<file path="config.mk">
export PLATFORM = asap7
export DESIGN_NAME = burst_rr_arbiter
export DESIGN_NICKNAME = d
export VERILOG_FILES = /design/src/rtl/burst_rr_arbiter.sv
export SDC_FILE = /design/constraint.sdc
export NUM_CORES = 1
export LEC_CHECK = 0
export BUFFER_PORTS_ARGS = -buffer_cell BUFx4_ASAP7_75t_R
export CAP_MARGIN = 25
export CORE_ASPECT_RATIO = 1.4
export CORE_MARGIN = 1.5
export CORE_UTILIZATION = 45
export CORNER = WC
export DETAILED_ROUTE_END_ITERATION = 7
export GPL_TIMING_DRIVEN = 0
export PLACE_DENSITY = 0.67
export SETUP_SLACK_MARGIN = 2.0
export SYNTH_ARGS = -nofsm -noshare
export SYNTH_HDL_FRONTEND = slang
export SYNTH_SLANG_ARGS = --single-unit
</file>
<file path="constraint.sdc">
# times in ps, capacitances in fF
create_clock -name clk -period 585 [get_ports clk]
set_clock_uncertainty 10 [all_clocks]
set_input_delay 29.25 -clock clk [delete_from_list [all_inputs] [get_ports clk]]
set_output_delay 29.25 -clock clk [all_outputs]
set_load 2 [all_outputs]
</file>
<file path="src/rtl/burst_rr_arbiter.sv">
// N-way round-robin arbiter with a per-holder burst limit. All outputs are registered.
// A holder keeps the grant for up to MAX_BURST cycles while others wait, then yields to the next requester.
module burst_rr_arbiter #(
  parameter int N         = 4,
  parameter int MAX_BURST = 5,
  parameter int CNT_W     = 3,
  localparam int IDX_W    = $clog2(N)
) (
  input  logic             clk,
  input  logic             reset,
  input  logic [N-1:0]     req,
  output logic [N-1:0]     grant,
  output logic             grant_valid,
  output logic [IDX_W-1:0] grant_idx,
  output logic [CNT_W-1:0] burst_cnt
);

  typedef enum logic {
    IDLE = 1'b0,
    HOLD = 1'b1
  } state_t;

  state_t           state_q, state_d;
  logic [N-1:0]     grant_q, grant_d;
  logic             valid_q, valid_d;
  logic [IDX_W-1:0] idx_q, idx_d;
  logic [CNT_W-1:0] cnt_q, cnt_d;
  logic [IDX_W-1:0] ptr_q, ptr_d;

  // Returns {found, index} for the first set bit of r, scanning s, s+1, ... mod N.
  function automatic logic [IDX_W:0] rr_search(input logic [N-1:0] r, input int s);
    logic [IDX_W:0] res;
    int             i;
    res = '0;
    for (int k = N - 1; k >= 0; k--) begin
      i = (s + k) % N;
      if (r[i]) res = {1'b1, IDX_W'(i)};
    end
    return res;
  endfunction

  logic             holder_req;
  logic             at_limit;
  logic [N-1:0]     others_req;
  logic [IDX_W:0]   yield_res;
  logic [IDX_W:0]   fresh_res;

  always_comb begin
    holder_req = (state_q == HOLD) && req[idx_q];
    at_limit   = (cnt_q >= CNT_W'(MAX_BURST));
    others_req = req & ~(N'(1) << idx_q);
    yield_res  = rr_search(others_req, int'(idx_q) + 1);
    fresh_res  = rr_search(req, int'(ptr_q) + 1);
  end

  always_comb begin
    state_d = state_q;
    grant_d = grant_q;
    idx_d   = idx_q;
    cnt_d   = cnt_q;
    ptr_d   = ptr_q;
    if (holder_req && !at_limit) begin
      cnt_d = cnt_q + CNT_W'(1);
    end else if (holder_req) begin
      if (yield_res[IDX_W]) begin
        state_d = HOLD;
        idx_d   = yield_res[IDX_W-1:0];
        grant_d = N'(1) << yield_res[IDX_W-1:0];
        cnt_d   = CNT_W'(1);
        ptr_d   = yield_res[IDX_W-1:0];
      end else begin
        // Lone requester at the limit keeps the grant; the counter stays saturated.
        cnt_d = CNT_W'(MAX_BURST);
      end
    end else if (fresh_res[IDX_W]) begin
      state_d = HOLD;
      idx_d   = fresh_res[IDX_W-1:0];
      grant_d = N'(1) << fresh_res[IDX_W-1:0];
      cnt_d   = CNT_W'(1);
      ptr_d   = fresh_res[IDX_W-1:0];
    end else begin
      state_d = IDLE;
      idx_d   = '0;
      grant_d = '0;
      cnt_d   = '0;
    end
    valid_d = (state_d == HOLD);
  end

  always_ff @(posedge clk or posedge reset) begin
    if (reset) begin
      state_q <= IDLE;
      grant_q <= '0;
      valid_q <= 1'b0;
      idx_q   <= '0;
      cnt_q   <= '0;
      ptr_q   <= IDX_W'(N - 1);
    end else begin
      state_q <= state_d;
      grant_q <= grant_d;
      valid_q <= valid_d;
      idx_q   <= idx_d;
      cnt_q   <= cnt_d;
      ptr_q   <= ptr_d;
    end
  end

  assign grant       = grant_q;
  assign grant_valid = valid_q;
  assign grant_idx   = idx_q;
  assign burst_cnt   = cnt_q;

  a_onehot : assert property (@(posedge clk) disable iff (reset) $onehot0(grant_q));
  a_cnt_max : assert property (@(posedge clk) disable iff (reset) cnt_q <= CNT_W'(MAX_BURST));
  a_valid : assert property (@(posedge clk) disable iff (reset) valid_q == (|grant_q));

endmodule
</file>
==> results.toml, run 1 <==
[global_route]
grt_overflow = 0
grt_max_degree = 13
m2_usage = 0.0910
first_global_vias = 909
grt_util_m3 = 0.0897
groute.layer.m4.usage = 0.0171
grt_usage = 0.0438
grt_pass1_wl_um = 407
busiest_layer = "M2"

[clocking]
cts.htree.levels = 1
clk_pin_slew_worst_paths_ps = 38
cts-root-buf = "BUFx2"
cts_made_buffers = 3
holdBufCountCts = 0
clk_path_buf_depth = 2
cts_tree = "done"
cts.sinks = 12
insertion_delay_ps = 61
postCtsSetupBuffers = 0
cts_resized = 0

[setup_path]
path_buf_inv = 1
cp.arrival_ps = 498
critPathLaunchType = "register"
crit_path_end_kind = "register"
crit_start = "grant_idx[0]"
cp.depth = 7
worstPathCellList = "BUFx6f -> AND2x2 -> AO21x1 -> AOI22x1 -> AOI21x1 -> OR3x2 -> NAND2x2"
path_delay_family = "compound AO/OA/AOI/OAI gates"
worstPathRequired_ps = 614
ff2ff_path_depth = 7
slowest_stage = "DFFASRHQNx1"
r2r-end = "ptr_q[0]"
reg2reg_from = "grant_idx[0]"
slowest_delay_ps = 98
r2r_slack_ps = 116
cp_max_fo = 10
crit_end = "ptr_q[0]"
worst-setup-path-type = "reg -> reg"

[sta]
maxSlewViolCount = 0
fin_crit_ps = 469
whs_ps = 2.08
relSlewSlack = 0.483
worst_slack_ps = 116
finalSetupTns_ps = 0
fmax_mhz = 2130
setup_violations = 0
hold_viol = 0
tightestPinTransition_ps = 166
fin_crit_sh = 0.801
rsz0062_at_grt = "no"

[place]
place.gp.congestion = 0.496
dp_hpwl_um = 196
dp_slack_ps = 119
place_inst = 181
portBuffers = 14
place_area_um2 = 16.5

[logic_synthesis]
ys_top_cells_by_count = "INVx1, AO21x1, DFFASRHQNx1, AND2x2"
yosysWarningCount = 1
synth_area_um2 = 13.3
syn_inst = 110
ys.flop_type = "DFFASRHQNx1"
synth_area_per_cell_um2 = 0.121
synth_top_area_frac = 0.342
async_flop_share = 1.00
synthDistinctLibCells = 28
yosysSeqAreaShare = 0.342
yosys.cell_count.top_type = "INVx1"
ys_top_cells_by_area = "DFFASRHQNx1, AO21x1, INVx1"
synth-seq-cells = 12
synth.largest_area_cell = "DFFASRHQNx1"

[layout]
final_nets = 146
drive_gt1_frac = 0.338
fillers = 165
synthToLayoutAreaGrowth_pct = 27.4
final_area_um2 = 16.9
diodes = 0
utilization = 0.601
instances_no_fill = 185

[routing]
drt_wl_total_um = 251
wl_m3_um = 131
ant_nets = 0
dr.pass1.iters = 3
dr_wl_m4_um = 20
route.detailed.drc = 0
vias_per_cell = 5.60
wirelength_m2_um = 94
drtIter0Drc = 12
vias = 1036
wl_per_cell_um = 1.36

[floorplanning]
die_w_um = 7.59
die_area_um2 = 71.6
rows = 23
die_height_um = 9.43
pin_count = 16
coreArea_um2 = 28.2
start_util = 0.472

[pwr]
finalPower_mw = 0.157
leakage_nw = 161
vdd_drop_max_v = 0.00390
power_density_nw_per_um2 = 9280

[job]
cap_violations = 0

[worst_hold_path]
hold_class = "in -> async"

[status]
status = "completed"
-- worst register-to-register path, delay by kind of cell (launching register included) --
kind | cells | stage delay, ps
AO/OA/AOI/OAI | 3 | 166
buffers and inverters | 1 | 41
flip-flops | 1 | 98
AND/OR/NAND/NOR | 3 | 131
-- kinds of logic after synthesis --
| logic type | synth area share |
|---|---|
| and+or+nand+nor | 0.225 |
| xor gates and xnor gates | 0.0121 |
| buffers and inverters | 0.105 |
| DFF | 0.342 |
| AOI/OAI and AO/OA | 0.313 |
| other | 0.00329 |
-- power by group --
group | internal, mW | switching, mW | total, mW
sequential | 0.0312 | 0.00690 | 0.0381
clock | 0.00857 | 0.00654 | 0.0151
combinational | 0.0542 | 0.0497 | 0.104
total | 0.0940 | 0.0632 | 0.157
-- registers in the layout, indices dropped and copies added, names as in the netlist --
name / cells
grant_idx: 2
ptr_q: 2
grant_valid: 1
grant: 4
burst_cnt: 3
-- worst min path at each step --
stage,from,depth (start not counted),to,slack [ps]
2_1_floorplan,reset,1,burst_cnt[0],32
3_3_place_gp,grant[2],1,grant[2],72
3_5_place_dp,grant[2],1,grant[2],74
4_1_cts,reset,2,grant[2],5
5_1_grt,reset,2,grant[2],4
6_report,reset,2,grant[2],2
-- cells in the final DEF (no fill, tap or decap), types with 2 or more instances in the layout --
| cell type | instances |
|---|---|
| BUFx2 | 5 |
| DFFASRHQNx1 | 12 |
| AO22x1 | 2 |
| BUFx3 | 3 |
| AO221x1 | 4 |
| AO21x1 | 14 |
| AND3x1 | 2 |
| NOR2x1 | 6 |
| AOI21x1 | 2 |
| BUFx4 | 14 |
| AND2x2 | 8 |
| NAND2x1 | 3 |
| TIEHIx1 | 12 |
| OR2x2 | 3 |
| AO32x1 | 3 |
| OAI21x1 | 3 |
| OR3x1 | 7 |
| OA21x2 | 7 |
| INVx1 | 18 |
-- layer usage --
metal / up-vias / share of wire
M7: - / 0
M6: 0 / 0
M5: 0 / 0.024
M4: 11 / 0.080
M3: 57 / 0.52
M2: 548 / 0.37
M1: 420 / -
-- layout make-up --
type,count,area (um^2),area share
Buffer,6,0.554,0.0327
Sequential cell,12,4.55,0.269
Tap cell,46,1.34,0.0792
Clock buffer,4,0.394,0.0232
Inverter,19,0.846,0.0499
Timing Repair Buffer,14,1.43,0.0843
Tie cell,12,0.525,0.0310
Multi-Input combinational cell,72,7.30,0.431
Note: power is estimated with default switching activity, not from simulation.
==> run 2, diff against run 1 <==
--- a/config.mk
+++ b/config.mk
@@ -13,7 +13,7 @@
 export CORNER = WC
 export DETAILED_ROUTE_END_ITERATION = 7
 export GPL_TIMING_DRIVEN = 0
-export PLACE_DENSITY = 0.67
+export PLACE_DENSITY = 0.7
 export SETUP_SLACK_MARGIN = 2.0
 export SYNTH_ARGS = -nofsm -noshare
 export SYNTH_HDL_FRONTEND = slang
==> constraint.sdc (replaced) <==
# times in ps, capacitances in fF
create_clock -name clk -period 385 [get_ports clk]
set_clock_uncertainty 10 [all_clocks]
set_input_delay 19.25 -clock clk [delete_from_list [all_inputs] [get_ports clk]]
set_output_delay 19.25 -clock clk [all_outputs]
set_load 2 [all_outputs]
==> run 2 against run 1 <==
The run now ends with negative setup slack unresolved. Global-route usage rose by 0.33 points. Flip-flop and latch count is the same. First-iteration DRC count up 130%. Critical path depth increased by 1. Wire length rose by 9.6%. Cell area is 12% higher. Via count up 12%. Die area is the same. Worst hold slack better by 18 ps. Highest routed layer unchanged.
==> results.toml, run 2 (synthesis gave the netlist of run 1 again) <==
[routing]
drt_wl_total_um = 275
drtIter0Drc = 28
wl_per_cell_um = 1.37
vias = 1161
ant_nets = 0
route.detailed.drc = 0
dr.pass1.iters = 2
vias_per_cell = 5.78

[sta]
fmax_mhz = 2340
rsz0062_at_grt = "yes"
tightestPinTransition_ps = 171
worst_slack_ps = -41.4
setup_violations = 8
fin_crit_ps = 426
fin_crit_sh = 1.11
maxSlewViolCount = 0
relSlewSlack = 0.464
hold_viol = 0

[pwr]
leakage_nw = 195
vdd_drop_max_v = 0.00667
power_density_nw_per_um2 = 15000

[clocking]
clk_pin_slew_worst_paths_ps = 38
cts-root-buf = "BUFx2"
cts.sinks = 12
cts_tree = "done"
cts_made_buffers = 3
clk_path_buf_depth = 2
cts.htree.levels = 1
insertion_delay_ps = 62

[setup_path]
cp_max_fo = 8
crit_top_cell = "OA21x2"
path_buf_inv = 2
slowest_stage = "DFFASRHQNx1"
cp.arrival_ps = 455
path_delay_family = "compound AO/OA/AOI/OAI gates"
worstPathCellList = "BUFx6f -> AND2x4 -> AO21x1 -> OA21x2 -> AOI21x1 -> BUFx3 -> AO221x1 -> OA21x2"
r2r_slack_ps = -41
reg2reg_from = "grant_idx[0]"
critPathLaunchType = "register"
r2r-end = "grant[3]"
crit_path_end_kind = "register"
worstPathRequired_ps = 414
slowest_delay_ps = 98
worst-setup-path-type = "reg -> reg"
ff2ff_path_depth = 8

[layout]
layout_commonest_cell = "INVx1"
drive_gt1_frac = 0.426
diodes = 0
fillers = 178
largest_reg_flops = 4
instances_no_fill = 201
utilization = 0.671
mostFrequentLayoutCells = "INVx1, AO21x1, BUFx4"
final_nets = 162
synthToLayoutAreaGrowth_pct = 42.1

[global_route]
grt_usage = 0.0471
first_global_vias = 1059
grt_overflow = 0
grt_max_degree = 13
grt_pass1_wl_um = 448

[status]
status = "finished, violations left"
violations = "negative setup slack"

[floorplanning]
start_util = 0.472
pin_count = 16
coreArea_um2 = 28.2
die_height_um = 9.43
die_w_um = 7.59
die_area_um2 = 71.6
rows = 23

[place]
dp_hpwl_um = 205
place.gp.congestion = 0.482
place_inst = 181
portBuffers = 14

[job]
cap_violations = 0

[worst_hold_path]
hold_class = "in -> async"
==> run 2: worst max-delay path by stage <==
| stage | start | endpoint | slack, ps | cells past startpoint |
|---|---|---|---|---|
| 2_1_floorplan | grant_idx[0] | ptr_q[0] | -52 | 7 |
| 3_3_place_gp | grant_idx[0] | ptr_q[0] | -76 | 7 |
| 3_5_place_dp | grant_idx[0] | ptr_q[0] | -77 | 7 |
| 4_1_cts | grant_idx[0] | grant[1] | -42 | 8 |
| 5_1_grt | grant_idx[0] | grant[3] | -52 | 8 |
| 6_report | grant_idx[0] | grant[3] | -41 | 8 |
==> run 2: area by class of cell <==
class | count | area [um^2] | share of cell area
Multi-Input combinational cell | 72 | 7.65 | 0.405
Sequential cell | 12 | 4.55 | 0.241
Timing Repair Buffer | 30 | 2.96 | 0.157
Tap cell | 46 | 1.34 | 0.0710
Inverter | 19 | 0.860 | 0.0455
Buffer | 6 | 0.612 | 0.0324
Tie cell | 12 | 0.525 | 0.0278
Clock buffer | 4 | 0.394 | 0.0208
==> run 2: layer usage <==
metal	track usage	wire [um]	vias up
M7	0	0	-
M4	0.0154	16	11
M6	0	0	0
M3	0.101	147	48
M5	0.0145	7	0
M2	0.0969	103	650
M1	-	-	452
==> run 2: power breakdown <==
group	leakage, nW	switching [mW]	internal, mW
Clock	6.13	0.0103	0.0130
Combinational	160	0.0867	0.115
Sequential	28.7	0.0109	0.0473
Total	195	0.108	0.175
==> run 2: worst reg2reg max path, stage by stage (launching register included) <==
cell         delay [ps]
DFFASRHQNx1          98
BUFx6f               41
AND2x4               34
AO21x1               34
OA21x2               43
AOI21x1              40
BUFx3                41
AO221x1              29
OA21x2               33
==> run 2: timing repair <==
item | CTS | global route
endpoints found under the setup margin | 8 | 9
setup buffers | 12 | 3
endpoints found under the hold margin | 10 | 0
pin swaps | 4 | 7
gates cloned | 0 | 0
resized for setup | 4 | 9
hold buffers | 1 | 0
==> run 2: metrics by stage <==
| step | total power, mW | hold WS, ps | TNS, ps | cell area [um^2] | setup slack (ps) |
|---|---|---|---|---|---|
| after floorplan | 0.188 | 21.6 | -265 | 13.9 | -52.1 |
| after global placement | 0.217 | 71.0 | -438 | 16.7 | -75.5 |
| after detailed placement | 0.219 | 72.7 | -453 | 16.7 | -77.3 |
| after CTS | 0.268 | 21.2 | -294 | 18.3 | -42.2 |
| after global routing | 0.294 | 22.0 | -390 | 18.9 | -52.5 |
| final | 0.284 | 20.4 | -294 | 18.9 | -41.4 |
